This design was run with a modified .lib file in place of the original IHP SG13G2 PDK's. Gate delays, capacitances and power were changed (see the excerpt below), so these are not the results of the original IHP SG13G2. The PDK's .lef, .gds and wire RC files are unchanged.

===== config.mk =====
export PLATFORM = ihp-sg13g2
export DESIGN_NAME = muldiv_ctrl
export DESIGN_NICKNAME = d
export VERILOG_FILES = /design/src/rtl/muldiv_ctrl_pkg.sv /design/src/rtl/muldiv_step.sv /design/src/rtl/muldiv_ctrl.sv
export SDC_FILE = /design/constraint.sdc
export NUM_CORES = 1
export LEC_CHECK = 0
export BUFFER_PORTS_ARGS = -buffer_cell sg13g2_buf_4
export CELL_PAD_IN_SITES_DETAIL_PLACEMENT = 1
export CELL_PAD_IN_SITES_GLOBAL_PLACEMENT = 1
export CORE_MARGIN = 25
export CORE_UTILIZATION = 30
export DETAILED_ROUTE_END_ITERATION = 8
export GPL_TIMING_DRIVEN = 0
export LIB_FILES = /design/modified/sg13g2_stdcell_typ_1p20V_25C.lib
export PLACE_DENSITY_LB_ADDON = 0.1
export SYNTH_ARGS = -nofsm -noshare
export SYNTH_HDL_FRONTEND = slang
export SYNTH_HIERARCHICAL = 1
export SYNTH_SLANG_ARGS = --single-unit

===== constraint.sdc =====
create_clock -name clk -period 16.8 [get_ports clk]
set_clock_uncertainty 0.1 [all_clocks]
set_input_delay 2.52 -clock clk [delete_from_list [all_inputs] [get_ports clk]]
set_output_delay 2.52 -clock clk [all_outputs]
set_load 0.05 [all_outputs]

===== src/rtl/muldiv_ctrl_pkg.sv =====
// Shared definitions for the multiply/divide unit: op codes, FSM states, iteration count.
// Latency: none (package only).
// Backpressure: none (package only).
package muldiv_ctrl_pkg;

    typedef enum logic [2:0] {
        OP_NONE  = 3'b000,
        OP_MULT  = 3'b001,
        OP_MULTU = 3'b010,
        OP_DIV   = 3'b011,
        OP_DIVU  = 3'b100,
        OP_MTHI  = 3'b101,
        OP_MTLO  = 3'b110,
        OP_RSVD  = 3'b111
    } md_op_e;

    typedef enum logic [1:0] {
        ST_IDLE = 2'b00,
        ST_MUL  = 2'b01,
        ST_DIV  = 2'b10,
        ST_FIX  = 2'b11
    } md_state_e;

    // One iteration per operand bit.
    localparam int ITER_COUNT = 32;
    localparam logic [4:0] LAST_ITER = 5'(ITER_COUNT - 1);

    // Magnitude of a possibly signed operand; unsigned ops pass through untouched.
    function automatic logic [31:0] mag(input logic [31:0] v, input logic is_signed);
        return (is_signed && v[31]) ? (~v + 32'd1) : v;
    endfunction

endpackage


===== src/rtl/muldiv_step.sv =====
// One combinational iteration: shift-add multiply step or restoring-divide step.
// Latency: purely combinational, zero cycles.
// Backpressure: none; the caller decides when to register the result.
module muldiv_step
    import muldiv_ctrl_pkg::*;
(
    input  logic        is_div,
    input  logic [31:0] hi_in,
    input  logic [31:0] lo_in,
    input  logic [31:0] opd,
    output logic [31:0] hi_out,
    output logic [31:0] lo_out
);

    logic [32:0] x;
    logic [32:0] y;
    logic [32:0] sum;
    logic        neg;

    // Single 33-bit adder: add multiplicand (mul) or subtract divisor (div), then shift.
    always_comb begin
        x      = is_div ? {hi_in, lo_in[31]} : {1'b0, hi_in};
        y      = is_div ? ~{1'b0, opd} : (lo_in[0] ? {1'b0, opd} : 33'd0);
        sum    = x + y + {32'd0, is_div};
        neg    = 1'b0;
        hi_out = sum[32:1];
        lo_out = {sum[0], lo_in[31:1]};
        if (is_div) begin
            // Partial remainder is always below the divisor, so bit 32 is the borrow.
            neg    = sum[32];
            hi_out = neg ? x[31:0] : sum[31:0];
            lo_out = {lo_in[30:0], ~neg};
        end
    end

endmodule


===== src/rtl/muldiv_ctrl.sv =====
// Iterative MIPS-style multiply/divide unit owning the architectural HI/LO registers.
// Latency: mul/div busy for 33 cycles after accept; results and done in the first idle cycle.
// Backpressure: start is dropped (not queued) while busy; abort cancels without writeback.
module muldiv_ctrl
    import muldiv_ctrl_pkg::*;
(
    input  logic        clk,
    input  logic        rst,
    input  logic        start,
    input  logic [2:0]  op,
    input  logic        abort,
    input  logic [31:0] a,
    input  logic [31:0] b,
    output logic        busy,
    output logic        done,
    output logic        dz,
    output logic [31:0] hi,
    output logic [31:0] lo
);

    md_state_e   state, state_nxt;
    md_op_e      op_e;
    logic [4:0]  cnt;
    logic [31:0] w_hi, w_lo, w_opd, a_lat;
    logic        is_div_r, neg_res, neg_rem, dz_case;
    logic        accept, is_mul_op, is_div_op, is_signed, sa, sb;
    logic [31:0] step_hi, step_lo;
    logic [63:0] prod, prod_fix;
    logic [31:0] fix_hi, fix_lo;

    assign op_e      = md_op_e'(op);
    assign is_mul_op = (op_e == OP_MULT) || (op_e == OP_MULTU);
    assign is_div_op = (op_e == OP_DIV)  || (op_e == OP_DIVU);
    assign is_signed = (op_e == OP_MULT) || (op_e == OP_DIV);
    assign sa        = is_signed && a[31];
    assign sb        = is_signed && b[31];
    assign accept    = (state == ST_IDLE) && start && !abort;

    muldiv_step u_step (
        .is_div (is_div_r),
        .hi_in  (w_hi),
        .lo_in  (w_lo),
        .opd    (w_opd),
        .hi_out (step_hi),
        .lo_out (step_lo)
    );

    // State register; reset throws away any operation in flight.
    always_ff @(posedge clk or posedge rst) begin
        if (rst) state <= ST_IDLE;
        else     state <= state_nxt;
    end

    // Next-state: 32 iterations then one sign-fixup cycle; abort always returns to idle.
    always_comb begin
        state_nxt = state;
        busy      = (state != ST_IDLE);
        case (state)
            ST_IDLE: begin
                if (accept && is_mul_op)      state_nxt = ST_MUL;
                else if (accept && is_div_op) state_nxt = ST_DIV;
            end
            ST_MUL, ST_DIV: begin
                if (abort)                 state_nxt = ST_IDLE;
                else if (cnt == LAST_ITER) state_nxt = ST_FIX;
            end
            default: state_nxt = ST_IDLE;
        endcase
    end

    // Sign fixup of the magnitude result, plus the divide-by-zero override.
    always_comb begin
        prod     = {w_hi, w_lo};
        prod_fix = neg_res ? (~prod + 64'd1) : prod;
        fix_hi   = prod_fix[63:32];
        fix_lo   = prod_fix[31:0];
        if (is_div_r) begin
            if (dz_case) begin
                fix_hi = a_lat;
                fix_lo = 32'hFFFF_FFFF;
            end else begin
                fix_hi = neg_rem ? (~w_hi + 32'd1) : w_hi;
                fix_lo = neg_res ? (~w_lo + 32'd1) : w_lo;
            end
        end
    end

    // Datapath: operand latch on accept, one step per iteration, HI/LO writeback at FIX.
    always_ff @(posedge clk or posedge rst) begin
        if (rst) begin
            cnt      <= 5'd0;
            w_hi     <= 32'd0;
            w_lo     <= 32'd0;
            w_opd    <= 32'd0;
            a_lat    <= 32'd0;
            is_div_r <= 1'b0;
            neg_res  <= 1'b0;
            neg_rem  <= 1'b0;
            dz_case  <= 1'b0;
            done     <= 1'b0;
            dz       <= 1'b0;
            hi       <= 32'd0;
            lo       <= 32'd0;
        end else begin
            done <= 1'b0;
            case (state)
                ST_IDLE: begin
                    if (accept) begin
                        if (op_e == OP_MTHI) hi <= a;
                        if (op_e == OP_MTLO) lo <= a;
                        if (is_mul_op || is_div_op) begin
                            cnt      <= 5'd0;
                            w_hi     <= 32'd0;
                            a_lat    <= a;
                            is_div_r <= is_div_op;
                            neg_res  <= sa ^ sb;
                            neg_rem  <= sa;
                            dz_case  <= is_div_op && (b == 32'd0);
                            // Multiplier shifts out of LO; dividend shifts out of LO.
                            w_lo     <= is_div_op ? mag(a, is_signed) : mag(b, is_signed);
                            w_opd    <= is_div_op ? mag(b, is_signed) : mag(a, is_signed);
                        end
                    end
                end
                ST_MUL, ST_DIV: begin
                    if (!abort) begin
                        w_hi <= step_hi;
                        w_lo <= step_lo;
                        cnt  <= cnt + 5'd1;
                    end
                end
                default: begin
                    if (!abort) begin
                        hi   <= fix_hi;
                        lo   <= fix_lo;
                        done <= 1'b1;
                        if (is_div_r) dz <= dz_case;
                    end
                end
            endcase
        end
    end

endmodule


===== ihp-sg13g2_excerpts/config.mk =====
# Excerpt of ihp-sg13g2/config.mk
# The design's config.mk overrides what is set with ?=.
export DONT_USE_CELLS += \
sg13g2_lgcp_1 \
sg13g2_sighold \
sg13g2_slgcp_1 \
sg13g2_dfrbp_2
export IO_PLACER_V ?= Metal2
export IO_PLACER_H ?= Metal3
export MIN_ROUTING_LAYER    ?= Metal2
export MAX_ROUTING_LAYER    ?= Metal5

===== ihp-sg13g2_excerpts/tech.lef =====
# Excerpt of ihp-sg13g2/lef/sg13g2_tech.lef
LAYER Metal2
  TYPE ROUTING ;
  DIRECTION VERTICAL ;
  PITCH 0.48 ;
  WIDTH 0.20 ;
END Metal2
LAYER Metal3
  TYPE ROUTING ;
  DIRECTION HORIZONTAL ;
  PITCH 0.42 ;
  WIDTH 0.20 ;
END Metal3
LAYER Metal4
  TYPE ROUTING ;
  DIRECTION VERTICAL ;
  PITCH 0.48 ;
  WIDTH 0.20 ;
END Metal4
LAYER Metal5
  TYPE ROUTING ;
  DIRECTION HORIZONTAL ;
  PITCH 0.42 ;
  WIDTH 0.20 ;
END Metal5
# Excerpt of ihp-sg13g2/lef/sg13g2_stdcell.lef
SITE CoreSite
  CLASS CORE ;
  SIZE 0.48 BY 3.78 ;
END CoreSite

===== ihp-sg13g2_excerpts/setRC.tcl =====
# Excerpt of ihp-sg13g2/setRC.tcl
# kohm/um and pF/um, for estimates until the routed wires are extracted.
set_layer_rc -layer Metal2 -resistance 2.53519E-03 -capacitance 1.69121E-04
set_layer_rc -layer Metal3 -resistance 1.54329E-03 -capacitance 1.82832E-04
set_layer_rc -layer Metal4 -resistance 6.31424E-04 -capacitance 1.66454E-04
set_layer_rc -layer Metal5 -resistance 6.84051E-04 -capacitance 8.57431E-05
set_wire_rc -signal -resistance 2.07259E-03 -capacitance 1.73072E-04
set_wire_rc -clock -resistance 2.48603E-03 -capacitance 1.44812E-04

===== ihp-sg13g2_excerpts/modified/cells.lib =====
/* modified .lib: these are not the original PDK's values */
/* An excerpt, not the whole library; the values are the modified ones that the flow read. Cells:
   for some kinds of gate, the type with the most instances after synthesis (run 1). It also covers
   part of the worst setup path after layout (run 1). Some of that path's arcs have their delay
   table, with only the index points near the path's slews and loads. Where several tables fit an
   arc's edges, the slowest sets its delay; tables that set no delay on this path are left out.
   Further tables are examples, with their first few index points only. Everything else is left out.
   */
/* /design/modified/sg13g2_stdcell_typ_1p20V_25C.lib (modified) */
library (sg13g2_stdcell_typ_1p20V_25C) {
  delay_model : table_lookup;
  capacitive_load_unit (1,pf);
  leakage_power_unit : "1pW";
  time_unit : "1ns";
  voltage_unit : "1V";
  nom_voltage : 1.2;
  power_lut_template (POWER_7x7ds1) {
    variable_1 : input_transition_time;
    variable_2 : total_output_net_capacitance;
  }
  lu_table_template (TIMING_DELAY_7x7ds1) {
    variable_1 : input_net_transition;
    variable_2 : total_output_net_capacitance;
  }
  power_lut_template (passive_POWER_7x1ds1) {
    variable_1 : input_transition_time;
  }
  cell (sg13g2_a21oi_1) {
    area : 9.072;
    cell_leakage_power : 270.166;
    pin (Y) {
      direction : "output";
      function : "!((A1*A2)+B1)";
    }
    pin (A1) {
      direction : "input";
      capacitance : 0.00427977;
    }
    pin (A2) {
      direction : "input";
      capacitance : 0.00433028;
    }
    pin (B1) {
      direction : "input";
      capacitance : 0.00408717;
    }
  }
  cell (sg13g2_a22oi_1) {
    area : 10.8486;
    pin (Y) {
      direction : "output";
      function : "!((A1*A2)+(B1*B2))";
      timing () {
        related_pin : "B2";
        timing_sense : negative_unate;
        timing_type : combinational;
        when : "(A1 * !A2)";
        cell_rise (TIMING_DELAY_7x7ds1) {
          index_1 ("0.174, 0.3294, 0.6408");
          index_2 ("0.001, 0.0234");
          values ( \
            "0.1416, 0.375553", \
            "0.177434, 0.465387", \
            "0.225837, 0.60285" \
          );
        }
      }
    }
    pin (A1) {
      direction : "input";
      capacitance : 0.00440713;
    }
    pin (A2) {
      direction : "input";
      capacitance : 0.00439588;
    }
    pin (B1) {
      direction : "input";
      capacitance : 0.00431378;
    }
    pin (B2) {
      direction : "input";
      capacitance : 0.00428185;
    }
  }
  cell (sg13g2_and2_1) {
    area : 9.072;
    cell_leakage_power : 334.392;
    pin (X) {
      direction : "output";
      function : "(A*B)";
      timing () {
        related_pin : "A";
        timing_sense : positive_unate;
        timing_type : combinational;
        cell_rise (TIMING_DELAY_7x7ds1) {
          index_1 ("0.0186, 0.0966");
          index_2 ("0.001, 0.0234");
          values ( \
            "0.100772, 0.205325", \
            "0.149701, 0.255732" \
          );
        }
      }
    }
    pin (A) {
      direction : "input";
      capacitance : 0.00279682;
    }
    pin (B) {
      direction : "input";
      capacitance : 0.00278973;
    }
  }
  cell (sg13g2_buf_1) {
    area : 7.2576;
    cell_leakage_power : 200.777;
    pin (X) {
      direction : "output";
      function : "A";
    }
    pin (A) {
      direction : "input";
      capacitance : 0.00278397;
    }
  }
  cell (sg13g2_buf_4) {
    area : 14.5152;
    pin (X) {
      direction : "output";
      function : "A";
      timing () {
        related_pin : "A";
        timing_sense : positive_unate;
        timing_type : combinational;
        cell_rise (TIMING_DELAY_7x7ds1) {
          index_1 ("0.174, 0.3294, 0.6408");
          index_2 ("0.001, 0.0936");
          values ( \
            "0.146331, 0.227974", \
            "0.191596, 0.278766", \
            "0.25791, 0.353926" \
          );
        }
      }
    }
    pin (A) {
      direction : "input";
      capacitance : 0.00455364;
    }
  }
  cell (sg13g2_dfrbpq_1) {
    area : 48.9888;
    cell_leakage_power : 1092.5;
    pin (Q) {
      direction : "output";
      function : "IQ";
      timing () {
        related_pin : "CLK";
        timing_sense : non_unate;
        timing_type : rising_edge;
        cell_rise (TIMING_DELAY_7x7ds1) {
          index_1 ("0.0186, 0.0966, 0.174");
          index_2 ("0.001, 0.0234, 0.039");
          values ( \
            "0.237594, 0.336765, 0.402605", \
            "0.294702, 0.394747, 0.460764", \
            "0.333719, 0.43358, 0.49958" \
          );
        }
      }
    }
    pin (CLK) {
      direction : "input";
      capacitance : 0.00407143;
      internal_power () {
        rise_power (passive_POWER_7x1ds1) {
          index_1 ("0.0186, 0.0966, 0.174");
          values ( \
            "0.0118201, 0.0114067, 0.011435" \
          );
        }
      }
    }
    pin (D) {
      direction : "input";
      capacitance : 0.00208684;
    }
    pin (RESET_B) {
      direction : "input";
      capacitance : 0.00747739;
    }
    ff (IQ,IQN) {
      clear : "RESET_B'";
      clocked_on : "CLK";
      next_state : "D";
    }
  }
  cell (sg13g2_inv_1) {
    area : 5.4432;
    cell_leakage_power : 73.7137;
    pin (Y) {
      direction : "output";
      function : "!(A)";
      timing () {
        related_pin : "A";
        timing_sense : negative_unate;
        timing_type : combinational;
        cell_fall (TIMING_DELAY_7x7ds1) {
          index_1 ("0.0966, 0.174");
          index_2 ("0.001, 0.0234");
          values ( \
            "0.0567484, 0.168525", \
            "0.0720817, 0.21721" \
          );
        }
      }
    }
    pin (A) {
      direction : "input";
      capacitance : 0.0029248;
    }
  }
  cell (sg13g2_mux2_1) {
    area : 18.144;
    cell_leakage_power : 571.506;
    pin (X) {
      direction : "output";
      function : "(!S*A0)+(S*A1)";
      timing () {
        related_pin : "A0";
        timing_sense : positive_unate;
        timing_type : combinational;
        cell_rise (TIMING_DELAY_7x7ds1) {
          index_1 ("0.0186, 0.0966, 0.174");
          index_2 ("0.001, 0.0234");
          values ( \
            "0.093315, 0.176728", \
            "0.135262, 0.219067", \
            "0.163806, 0.248666" \
          );
        }
      }
      internal_power () {
        related_pin : "S";
        rise_power (POWER_7x7ds1) {
          index_1 ("0.0186, 0.0966, 0.174");
          index_2 ("0.001, 0.0234");
          values ( \
            "0.00535529, 0.00557985", \
            "0.0053014, 0.00551457", \
            "0.005283, 0.00545439" \
          );
        }
      }
    }
    pin (A0) {
      direction : "input";
      capacitance : 0.00300299;
    }
    pin (A1) {
      direction : "input";
      capacitance : 0.00311538;
    }
    pin (S) {
      direction : "input";
      capacitance : 0.00545433;
    }
  }
  cell (sg13g2_nand2_1) {
    area : 7.2576;
    cell_leakage_power : 188.49;
    pin (Y) {
      direction : "output";
      function : "!(A*B)";
      timing () {
        related_pin : "A";
        timing_sense : negative_unate;
        timing_type : combinational;
        cell_rise (TIMING_DELAY_7x7ds1) {
          index_1 ("0.0186, 0.0966, 0.174");
          index_2 ("0.001, 0.0234");
          values ( \
            "0.0306693, 0.117261", \
            "0.0590026, 0.174843", \
            "0.0731421, 0.220466" \
          );
        }
      }
    }
    pin (A) {
      direction : "input";
      capacitance : 0.00369399;
    }
    pin (B) {
      direction : "input";
      capacitance : 0.00381199;
    }
  }
  cell (sg13g2_nor2_1) {
    area : 7.2576;
    cell_leakage_power : 115.264;
    pin (Y) {
      direction : "output";
      function : "!(A+B)";
      timing () {
        related_pin : "A";
        timing_sense : negative_unate;
        timing_type : combinational;
        cell_rise (TIMING_DELAY_7x7ds1) {
          index_1 ("0.0186, 0.0966");
          index_2 ("0.001, 0.0234, 0.039");
          values ( \
            "0.0339778, 0.140063, 0.212784", \
            "0.0531446, 0.165272, 0.238238" \
          );
        }
      }
    }
    pin (A) {
      direction : "input";
      capacitance : 0.00316231;
    }
    pin (B) {
      direction : "input";
      capacitance : 0.00303582;
    }
  }
  cell (sg13g2_o21ai_1) {
    area : 9.072;
    cell_leakage_power : 170.964;
    pin (Y) {
      direction : "output";
      function : "!((A1+A2)*B1)";
      timing () {
        related_pin : "A1";
        timing_sense : negative_unate;
        timing_type : combinational;
        cell_rise (TIMING_DELAY_7x7ds1) {
          index_1 ("0.0966, 0.174, 0.3294");
          index_2 ("0.001, 0.0234");
          values ( \
            "0.12872, 0.345643", \
            "0.153743, 0.383083", \
            "0.189243, 0.451603" \
          );
        }
      }
      internal_power () {
        related_pin : "B1";
        rise_power (POWER_7x7ds1) {
          index_1 ("0.0186, 0.0966, 0.174");
          index_2 ("0.001, 0.0234");
          values ( \
            "0.00101842, 0.00132726", \
            "0.000926194, 0.00118532", \
            "0.00101536, 0.00109833" \
          );
        }
      }
    }
    pin (A1) {
      direction : "input";
      capacitance : 0.00407958;
    }
    pin (A2) {
      direction : "input";
      capacitance : 0.00404213;
    }
    pin (B1) {
      direction : "input";
      capacitance : 0.00388365;
    }
  }
  cell (sg13g2_or2_1) {
    area : 9.072;
    cell_leakage_power : 175.789;
    pin (X) {
      direction : "output";
      function : "(A+B)";
      timing () {
        related_pin : "A";
        timing_sense : positive_unate;
        timing_type : combinational;
        cell_rise (TIMING_DELAY_7x7ds1) {
          index_1 ("0.0186, 0.0966");
          index_2 ("0.001, 0.0234, 0.039");
          values ( \
            "0.0501664, 0.108883, 0.147539", \
            "0.0832421, 0.142425, 0.181127" \
          );
        }
      }
    }
    pin (A) {
      direction : "input";
      capacitance : 0.00338219;
    }
    pin (B) {
      direction : "input";
      capacitance : 0.00314705;
    }
  }
  cell (sg13g2_xnor2_1) {
    area : 14.5152;
    cell_leakage_power : 350.581;
    pin (Y) {
      direction : "output";
      function : "!(A^B)";
      timing () {
        related_pin : "B";
        timing_sense : non_unate;
        timing_type : combinational;
        cell_rise (TIMING_DELAY_7x7ds1) {
          index_1 ("0.0966, 0.174, 0.3294");
          index_2 ("0.001, 0.0234");
          values ( \
            "0.0860006, 0.246494", \
            "0.106233, 0.285567", \
            "0.133617, 0.353968" \
          );
        }
      }
    }
    pin (A) {
      direction : "input";
      capacitance : 0.00865756;
    }
    pin (B) {
      direction : "input";
      capacitance : 0.007836;
    }
  }
}

Results with the modified .lib:
The excerpt's cells in the synthesized netlist (run 1) --
Cells by type:
- o21ai_1 | number 302, area 2739.7 µm²
- nand2_1 | number 215, area 1560.4 µm²
- dfrbpq_1 | number 205, area 10042.7 µm²
- nor2_1 | number 163, area 1183.0 µm²
- a21oi_1 | number 162, area 1469.7 µm²
- buf_1 | number 159, area 1154.0 µm²
- inv_1 | number 126, area 685.8 µm²
- xnor2_1 | number 105, area 1524.1 µm²
- a22oi_1 | number 103, area 1117.4 µm²
- mux2_1 | number 91, area 1651.1 µm²
- and2_1 | number 53, area 480.8 µm²
- or2_1 | number 43, area 390.1 µm²
- buf_4 | number 18, area 261.3 µm²
- types not in the excerpt (22) | number 627, area 7232.2 µm²
- all cells | number 2372, area 31492.3 µm²

Worst setup path after layout (run 1), arc by arc --
Extracted parasitics: loads include the wires, and delays are computed at the effective capacitance, not at the whole load.
Launch: kind register to register, launch clock arrival 0.2887 ns
Arcs:
- dfrbpq_1 | arc CLK->Q, edges rise->rise, input wire delay 0.0000 ns, input slew 0.0317 ns, load 0.0379 pF, arc delay 0.4074 ns, output arrival 0.6960 ns
- buf_8 | arc A->X, edges rise->rise, input wire delay 0.0008 ns, input slew 0.2414 ns, load 0.0528 pF, arc delay 0.1594 ns, output arrival 0.8562 ns
- buf_2 | arc A->X, edges rise->rise, input wire delay 0.0018 ns, input slew 0.0483 ns, load 0.0135 pF, arc delay 0.0922 ns, output arrival 0.9501 ns
- buf_1 | arc A->X, edges rise->rise, input wire delay 0.0001 ns, input slew 0.0400 ns, load 0.0540 pF, arc delay 0.2151 ns, output arrival 1.1653 ns
- buf_2 | arc A->X, edges rise->rise, input wire delay 0.0005 ns, input slew 0.2310 ns, load 0.0342 pF, arc delay 0.1895 ns, output arrival 1.3554 ns
- buf_1 | arc A->X, edges rise->rise, input wire delay 0.0002 ns, input slew 0.0857 ns, load 0.0788 pF, arc delay 0.3060 ns, output arrival 1.6615 ns
- buf_1 | arc A->X, edges rise->rise, input wire delay 0.0040 ns, input slew 0.3341 ns, load 0.0290 pF, arc delay 0.2253 ns, output arrival 1.8908 ns
- buf_1 | arc A->X, edges rise->rise, input wire delay 0.0001 ns, input slew 0.1297 ns, load 0.0660 pF, arc delay 0.2842 ns, output arrival 2.1751 ns
- buf_1 | arc A->X, edges rise->rise, input wire delay 0.0004 ns, input slew 0.2808 ns, load 0.0205 pF, arc delay 0.1892 ns, output arrival 2.3647 ns
- buf_1 | arc A->X, edges rise->rise, input wire delay 0.0002 ns, input slew 0.0970 ns, load 0.0586 pF, arc delay 0.2536 ns, output arrival 2.6185 ns
- buf_1 | arc A->X, edges rise->rise, input wire delay 0.0005 ns, input slew 0.2503 ns, load 0.0196 pF, arc delay 0.1798 ns, output arrival 2.7988 ns
- buf_1 | arc A->X, edges rise->rise, input wire delay 0.0002 ns, input slew 0.0930 ns, load 0.0689 pF, arc delay 0.2821 ns, output arrival 3.0811 ns
- [... 6 more ...]
- o21ai_1 | arc A1->Y, edges fall->rise, input wire delay 0.0001 ns, input slew 0.1117 ns, load 0.0091 pF, arc delay 0.2127 ns, output arrival 4.8530 ns
- a21oi_2 | arc B1->Y, edges rise->fall, input wire delay 0.0000 ns, input slew 0.1874 ns, load 0.0300 pF, arc delay 0.1785 ns, output arrival 5.0316 ns
- xnor2_1 | arc B->Y, edges fall->rise, input wire delay 0.0003 ns, input slew 0.2590 ns, load 0.0200 pF, arc delay 0.2924 ns, output arrival 5.3243 ns
- buf_8 | arc A->X, edges rise->rise, input wire delay 0.0005 ns, input slew 0.2567 ns, load 0.0271 pF, arc delay 0.1525 ns, output arrival 5.4773 ns
- buf_1 | arc A->X, edges rise->rise, input wire delay 0.0005 ns, input slew 0.0384 ns, load 0.0843 pF, arc delay 0.2993 ns, output arrival 5.7770 ns
- buf_8 | arc A->X, edges rise->rise, input wire delay 0.0062 ns, input slew 0.3570 ns, load 0.0283 pF, arc delay 0.1751 ns, output arrival 5.9583 ns
- buf_1 | arc A->X, edges rise->rise, input wire delay 0.0001 ns, input slew 0.0433 ns, load 0.0493 pF, arc delay 0.2039 ns, output arrival 6.1623 ns
- buf_4 | arc A->X, edges rise->rise, input wire delay 0.0010 ns, input slew 0.2116 ns, load 0.0398 pF, arc delay 0.1918 ns, output arrival 6.3552 ns
- buf_1 | arc A->X, edges rise->rise, input wire delay 0.0005 ns, input slew 0.0628 ns, load 0.0548 pF, arc delay 0.2282 ns, output arrival 6.5838 ns
- a221oi_1 | arc B2->Y, edges rise->fall, input wire delay 0.0010 ns, input slew 0.2342 ns, load 0.0097 pF, arc delay 0.2394 ns, output arrival 6.8243 ns
- a22oi_1 | arc B2->Y, edges fall->rise, input wire delay 0.0002 ns, input slew 0.2047 ns, load 0.0046 pF, arc delay 0.1875 ns, output arrival 7.0119 ns
- inv_1 | arc A->Y, edges rise->fall, input wire delay 0.0000 ns, input slew 0.1473 ns, load 0.0035 pF, arc delay 0.0816 ns, output arrival 7.0935 ns
End of the path: data arrival time 7.0936 ns, required time 16.7982 ns, path slack 9.7046 ns

Results with the modified .lib:
==> metrics.yaml, run 1 <==
setup_path:
  cp_max_fo: 8
  startpoint_type: "flip-flop"
  crit_top_cell: "buf_1"
  crit_path_end_kind: "flip-flop"
  criticalPathCategory: "reg2reg"
  slowest_stage: "dfrbpq_1"
  worstPathArrival_ps: 7090
  critPathRequiredTime_ps: 16800
  critPathTopFamily: "buffers and inverters"
  path_buf_inv: 22
  critPathMaxStageDelay_ps: 410
final_layout:
  nets: 2796
  multi_input_area_mm2: 0.0188
  nFillCells: 7731
  final_core_util: 0.348
  final_common_cell: "buf_1"
  area_growth_pct: 15.0
  design_area_mm2: 0.0362
  seq_area_mm2: 0.0100
  layoutNonFillerInstCount: 2726
  antenna_cells: 0
  final_cell_mix: "357 x buf_1, 302 x o21ai_1, 215 x nand2_1"
  drive_gt1_frac: 0.0869
timing:
  fin_crit_ps: 7100
  fanout_violations: 0
  drv_slew: 0
  min_period_over_period: 0.422
  worst_pin_slew_ps: 643
  rsz0062_at_grt: "no"
  slew_headroom: 0.744
  max_freq_ghz: 0.141
  setup_violations: 0
  hold_viol_final: 0
  tns_ps: 0
clocking:
  cts_setup_buffers: 0
  cts_sinks: 205
  clock_path_buffers: 3
  cts_tree: "built"
  path_clk_slew_ps: 30
  clock_latency_ps: 290
  cts_root_buffer: "buf_16"
  numCtsBuffers: 31
  cts_resized: 0
  postCtsHoldBufs: 0
  htreeDepth: 2
floorplanning:
  dieArea_mm2: 0.140
  rows: 85
  core_area_mm2: 0.104
  io_pins: 138
  die_y_um: 374
  tap_cells: 0
  start_util: 0.303
  die_width_um: 374
power_and_ir_drop:
  power_density_mw_per_mm2: 87.2
  p_leak_nw: 9440
  ir_drop_mv: 1.39
  power_mw: 3.16
place:
  dp_hpwl_mm: 107
  portBuffers: 122
  place.gp.congestion: 0.504
  placedInstanceArea_mm2: 0.0347
  post-place-cells: 2692
global_routing:
  antenna_found_initial: 0
  grt_util_all_layers: 0.115
  grt_first_pass_wirelength_mm: 175
  grt_pass1_vias: 19600
  grt_overflow_total: 0
  grt_max_degree: 9
synthesis:
  seq_area_frac_synth: 0.319
  syn_area_mm2: 0.0315
  synth_fp_nets: 2443
  synth_cell_types: 35
  syn_inst: 2372
  ys.flop_type: "dfrbpq_1"
  avgSynthCellArea_um2: 13.3
  synth-seq-cells: 205
  ys_warn_count: 4
routing:
  drt-wirelength-per-cell_um: 46.4
  routed_wl_mm: 127
  dr.pass1.iters: 5
  via_per_inst: 7.11
  vias: 19400
  drtIter0Drc: 1379
  drtAntennaViolNets: 0
  route.detailed.drc: 0
flow_run:
  cap_violations: 0
min_path:
  holdCritPathClass: "reg2reg"
outcome:
  outcome: "completed"
==> tightest hold or removal path: stages, from the launching register on <==
cell and delay (ps):
dfrbpq_1 270, nor2_1 70, a21oi_1 50
==> worst paths after layout <==
| kind | start | end | slack [ps] | cells after the start |
|---|---|---|---|---|
| setup reg to reg | is_div_r | w_hi[26] | 9700 | 29 |
| max in group asynchronous | rst | a_lat[3] | 12440 | 7 |
| min in group asynchronous | rst | w_hi[31] | 2910 | 3 |
| hold reg to reg | hi[20] | hi[20] | 350 | 2 |
| hold / removal | hi[20] | hi[20] | 350 | 2 |
| setup / recovery | is_div_r | w_hi[26] | 9700 | 29 |
==> final cells by class <==
cell class / count / share of cell area
buffer: 223 / 0.0534
clock buffer: 33 / 0.0413
clock inverter: 1 / 0.000301
inverter: 128 / 0.0193
multi-input combinational: 1816 / 0.520
sequential: 205 / 0.277
timing repair buffer: 320 / 0.0886
==> registers in the layout, indices dropped and copies added (netlist names) <==
name,flops
done,1
is_div_r,1
neg_rem,1
state,2
w_hi,32
cnt,5
w_opd,32
neg_res,1
a_lat,32
lo,32
dz,1
dz_case,1
w_lo,32
hi,32
==> where the power goes <==
| group | internal [mW] | switching, mW |
|---|---|---|
| registers | 1.01 | 0.185 |
| clock network | 0.227 | 0.198 |
| logic | 0.452 | 1.08 |
| total | 1.69 | 1.46 |
==> cell usage after synthesis (3+ instances only) <==
| library cell | instances | area share |
|---|---|---|
| xnor2_1 | 105 | 0.048 |
| or4_1 | 13 | 0.0060 |
| a21o_1 | 40 | 0.016 |
| nand3_1 | 90 | 0.026 |
| and2_1 | 53 | 0.015 |
| or3_1 | 12 | 0.0048 |
| buf_1 | 159 | 0.037 |
| a21oi_2 | 3 | 0.0014 |
| nor4_2 | 4 | 0.0028 |
| mux2_1 | 91 | 0.052 |
| and3_1 | 40 | 0.016 |
| nand3b_1 | 22 | 0.0089 |
| or2_1 | 43 | 0.012 |
| o21ai_1 | 302 | 0.087 |
| a22oi_1 | 103 | 0.035 |
| nand2_1 | 215 | 0.050 |
| nand4_1 | 16 | 0.0055 |
| dfrbpq_1 | 205 | 0.32 |
| nor3_1 | 58 | 0.017 |
| nand2b_1 | 61 | 0.018 |
| inv_1 | 126 | 0.022 |
| nor2b_1 | 44 | 0.013 |
| a21oi_1 | 162 | 0.047 |
| nor4_1 | 25 | 0.0086 |
| nor2_1 | 163 | 0.038 |
| buf_8 | 7 | 0.0052 |
| and4_1 | 5 | 0.0023 |
| xor2_1 | 67 | 0.031 |
| buf_4 | 18 | 0.0083 |
| buf_2 | 39 | 0.011 |
| nor3_2 | 5 | 0.0026 |
| a221oi_1 | 71 | 0.033 |
==> kinds of logic after synthesis <==
kind of cell,count (synthesis),share of synthesized area
AOI/OAI and AO/OA,681,0.219
xor gates and xnor gates,172,0.0793
buffers and inverters,351,0.0837
DFF,205,0.319
muxes,91,0.0524
and+or+nand+nor,872,0.246
==> stage by stage <==
stage          setup WS, ps  hold WS [ps]
6_report               9700           349
5_1_grt                9140           377
4_1_cts                9680           352
3_5_place_dp           9720           338
3_3_place_gp           3150           340
2_1_floorplan          6010           320
==> routing by layer <==
layer   track usage  vias up  part of all wire  wire length, um
Metal1            -     9156                 -                -
Metal2        0.271     9550              0.49            62400
Metal3        0.190      651              0.46            57800
Metal4      0.00661       15             0.046             5830
Metal5      0.00164        -            0.0038              483
Note: power is estimated with default switching activity, not from simulation.
==> run 2: changes to the inputs <==
--- a/config.mk
+++ b/config.mk
@@ -5,6 +5,7 @@
 export SDC_FILE = /design/constraint.sdc
 export NUM_CORES = 1
 export LEC_CHECK = 0
+export ABC_AREA = 1
 export BUFFER_PORTS_ARGS = -buffer_cell sg13g2_buf_4
 export CELL_PAD_IN_SITES_DETAIL_PLACEMENT = 1
 export CELL_PAD_IN_SITES_GLOBAL_PLACEMENT = 1
==> constraint.sdc (replaced) <==
create_clock -name clk -period 7.2 [get_ports clk]
set_clock_uncertainty 0.1 [all_clocks]
set_input_delay 1.08 -clock clk [delete_from_list [all_inputs] [get_ports clk]]
set_output_delay 1.08 -clock clk [all_outputs]
set_load 0.05 [all_outputs]
Results with the modified .lib:
==> run 2 against run 1 <==
  * Utilization decreased by 0.34 points
  * Non-clock buffer count down 65
  * Largest power group unchanged
  * Flip-flop and latch count unchanged
==> metrics.yaml, run 2 <==
final_layout:
  final_cell_mix: "843 x nor2_1, 379 x inv_1, 305 x nor3_1"  # was 357 x buf_1, 302 x o21ai_1, 215 x nand2_1
  final_core_util: 0.345  # was 0.348
  nets: 3262  # was 2,796
  seq_area_mm2: 0.0100  # unchanged
  area_growth_pct: 14.2  # was 15.0%
  drive_gt1_frac: 0.107  # was 0.0869
  multi_input_area_mm2: 0.0187  # was 0.0188 mm^2
  final_common_cell: "nor2_1"  # was buf_1
  antenna_cells: 0  # unchanged
  nFillCells: 8326  # was 7,731
power_and_ir_drop:
  power_mw: 8.56  # was 3.16 mW
  power_density_mw_per_mm2: 229  # was 87.2 mW/mm^2
  ir_drop_mv: 3.07  # was 1.39 mV
  p_leak_nw: 9670  # was 9440 nW
setup_path:
  cp_max_fo: 8  # unchanged
  slowest_stage: "dfrbpq_1"  # unchanged
  rr_startpoint: "is_div_r"  # unchanged
  crit_top_cell: "buf_1"  # unchanged
  crit_path_end_kind: "flip-flop"  # unchanged
  criticalPathCategory: "reg2reg"  # unchanged
  worstPathArrival_ps: 6310  # was 7090 ps
  critPathMaxStageDelay_ps: 340  # was 410 ps
  crit_start: "is_div_r"  # unchanged
  startpoint_type: "flip-flop"  # unchanged
  critPathRequiredTime_ps: 7180  # was 16,800 ps
routing:
  routed_wl_mm: 125  # was 127 mm
  route.detailed.drc: 0  # unchanged
  drtIter0Drc: 1071  # was 1,379
  dr.pass1.iters: 5  # unchanged
  vias: 19900  # was 19,400
  via_per_inst: 6.24  # was 7.11
  drtAntennaViolNets: 0  # unchanged
  drt-wirelength-per-cell_um: 39.3  # was 46.4 um
timing:
  fin_ws_ps: 871  # was 9700 ps
  worst_pin_slew_ps: 533  # was 643 ps
  fin_crit_ps: 6330  # was 7100 ps
  whs_ps: 310  # was 349 ps
  setup_violations: 0  # unchanged
  min_period_over_period: 0.879  # was 0.422
  drv_slew: 0  # unchanged
  hold_viol_final: 0  # unchanged
  max_freq_ghz: 0.158  # was 0.141 GHz
  tns_ps: 0  # unchanged
  slew_headroom: 0.788  # was 0.744
  fanout_violations: 0  # unchanged
  rsz0062_at_grt: "no"  # unchanged
synthesis:
  synth_most_common_cell: "nor2_1"  # was o21ai_1
  syn_area_mm2: 0.0328  # was 0.0315 mm^2
  synth_cell_types: 35  # unchanged
  synthSimpleGateAreaFrac: 0.402  # was 0.246
  synth_xor_xnor_area_share: 0.0386  # was 0.0793
  ys_warn_count: 4  # unchanged
  yosys-top-cells-area: "dfrbpq_1 31%, nor2_1 19%, nor3_1 8.4%, inv_1 6.3%, a21oi_1 6.3%"  # was dfrbpq_1 32%, o21ai_1 8.7%, mux2_1 5.2%, nand2_1 5.0%, xnor2_1 4.8%
  synth-seq-cells: 205  # unchanged
  synthMuxAreaShare: 0.0166  # was 0.0524
  synth_comb_area_leader: "simple AND/OR/NAND/NOR gates"  # unchanged
  avgSynthCellArea_um2: 11.5  # was 13.3 um^2
  synth-compound-area-share: 0.114  # was 0.219
  seq_area_frac_synth: 0.307  # was 0.319
  synth_top_area_frac: 0.307  # was 0.319
  ys.flop_type: "dfrbpq_1"  # unchanged
  synth_commonest_cells: "843 x nor2_1, 380 x inv_1, 305 x nor3_1, 226 x a21oi_1, 205 x dfrbpq_1"  # was 302 x o21ai_1, 215 x nand2_1, 205 x dfrbpq_1, 163 x nor2_1, 162 x a21oi_1
  synth_fp_nets: 2925  # was 2,443
  syn_inst: 2854  # was 2,372
  yosysTopAreaCell: "dfrbpq_1"  # unchanged
place:
  dp_slack_ps: 919  # was 9720 ps
  place.gp.congestion: 0.524  # was 0.504
  portBuffers: 129  # was 122
  dp_hpwl_mm: 108  # was 107 mm
clocking:
  cts_resized: 0  # unchanged
  cts_root_buffer: "buf_16"  # unchanged
  cts_sinks: 205  # unchanged
  numCtsBuffers: 31  # unchanged
  htreeDepth: 2  # unchanged
  postCtsHoldBufs: 0  # unchanged
  clock_latency_ps: 300  # was 290 ps
  path_clk_slew_ps: 30  # about the same
  cts_setup_buffers: 0  # unchanged
  cts_tree: "built"  # unchanged
  clock_path_buffers: 3  # unchanged
global_routing:
  grt_pass1_vias: 20800  # was 19,600
  grt_first_pass_wirelength_mm: 177  # was 175 mm
  antenna_found_initial: 0  # unchanged
  grt_util_all_layers: 0.112  # was 0.115
  grt_overflow_total: 0  # unchanged
  grt_max_degree: 9  # unchanged
floorplanning:
  core_area_mm2: 0.108  # was 0.104 mm^2
  rows: 87  # was 85
  die_y_um: 380  # was 374 um
  io_pins: 138  # unchanged
  die_width_um: 380  # was 374 um
  start_util: 0.302  # was 0.303
  tap_cells: 0  # unchanged
  dieArea_mm2: 0.145  # was 0.140 mm^2
outcome:
  outcome: "completed"  # unchanged
min_path:
  holdCritPathClass: "reg2reg"  # unchanged
  min-delay-start: "hi[19]"  # was hi[20]
flow_run:
  cap_violations: 0  # unchanged
==> run 2: area by class of cell <==
cell class / count / share of cell area
multi-input cells: 2081 / 0.500
flip-flops and latches: 205 / 0.268
repair buffers: 304 / 0.0840
inverters: 394 / 0.0584
plain buffers: 174 / 0.0484
clock buffers: 33 / 0.0400
clock inverters: 1 / 0.000291
==> run 2: logic make-up (layout without fill, tap and decap cells) <==
group	after synthesis	after routing
AND/OR/NAND/NOR	1578	1578
flip-flops	205	205
XOR/XNOR	87	87
buffers and inverters	568	906
AO/OA/AOI/OAI	386	386
multiplexers	30	30
==> run 2: path summary, 6_finish.rpt <==
kind / cells after the start / slack, ps / to
hold / removal: 2 / 310 / hi[19]
max in group asynchronous: 7 / 4300 / w_hi[6]
hold reg to reg: 2 / 310 / hi[19]
setup reg to reg: 35 / 870 / w_lo[0]
min in group asynchronous: 4 / 1580 / a_lat[14]
setup / recovery: 35 / 870 / w_lo[0]
==> run 2: per-layer routing <==
| metal | global-route usage | routed length (um) |
|---|---|---|
| Metal2 | 0.255 | 61200 |
| Metal3 | 0.195 | 60400 |
| Metal4 | 0.00275 | 3730 |
| Metal5 | 0 | 108 |
==> run 2: power breakdown <==
group | internal [mW] | total, mW | switching (mW)
Combinational | 1.46 | 4.80 | 3.34
Clock | 0.529 | 1.03 | 0.488
Sequential | 2.40 | 2.74 | 0.338
==> run 2: worst max-delay path, delay by kind of cell (launching register included) <==
family	cells	cell delay, ps
AOI/OAI and AO/OA	4	710
and+or+nand+nor	7	800
buffers and inverters	24	4150
DFF	1	340
==> run 2: through the flow <==
step	instances	cell area, um^2
6_report	3192	37400
5_1_grt	3192	37400
4_1_cts	3192	37400
3_5_place_dp	3158	35900
3_3_place_gp	2983	34600
2_1_floorplan	2854	32800
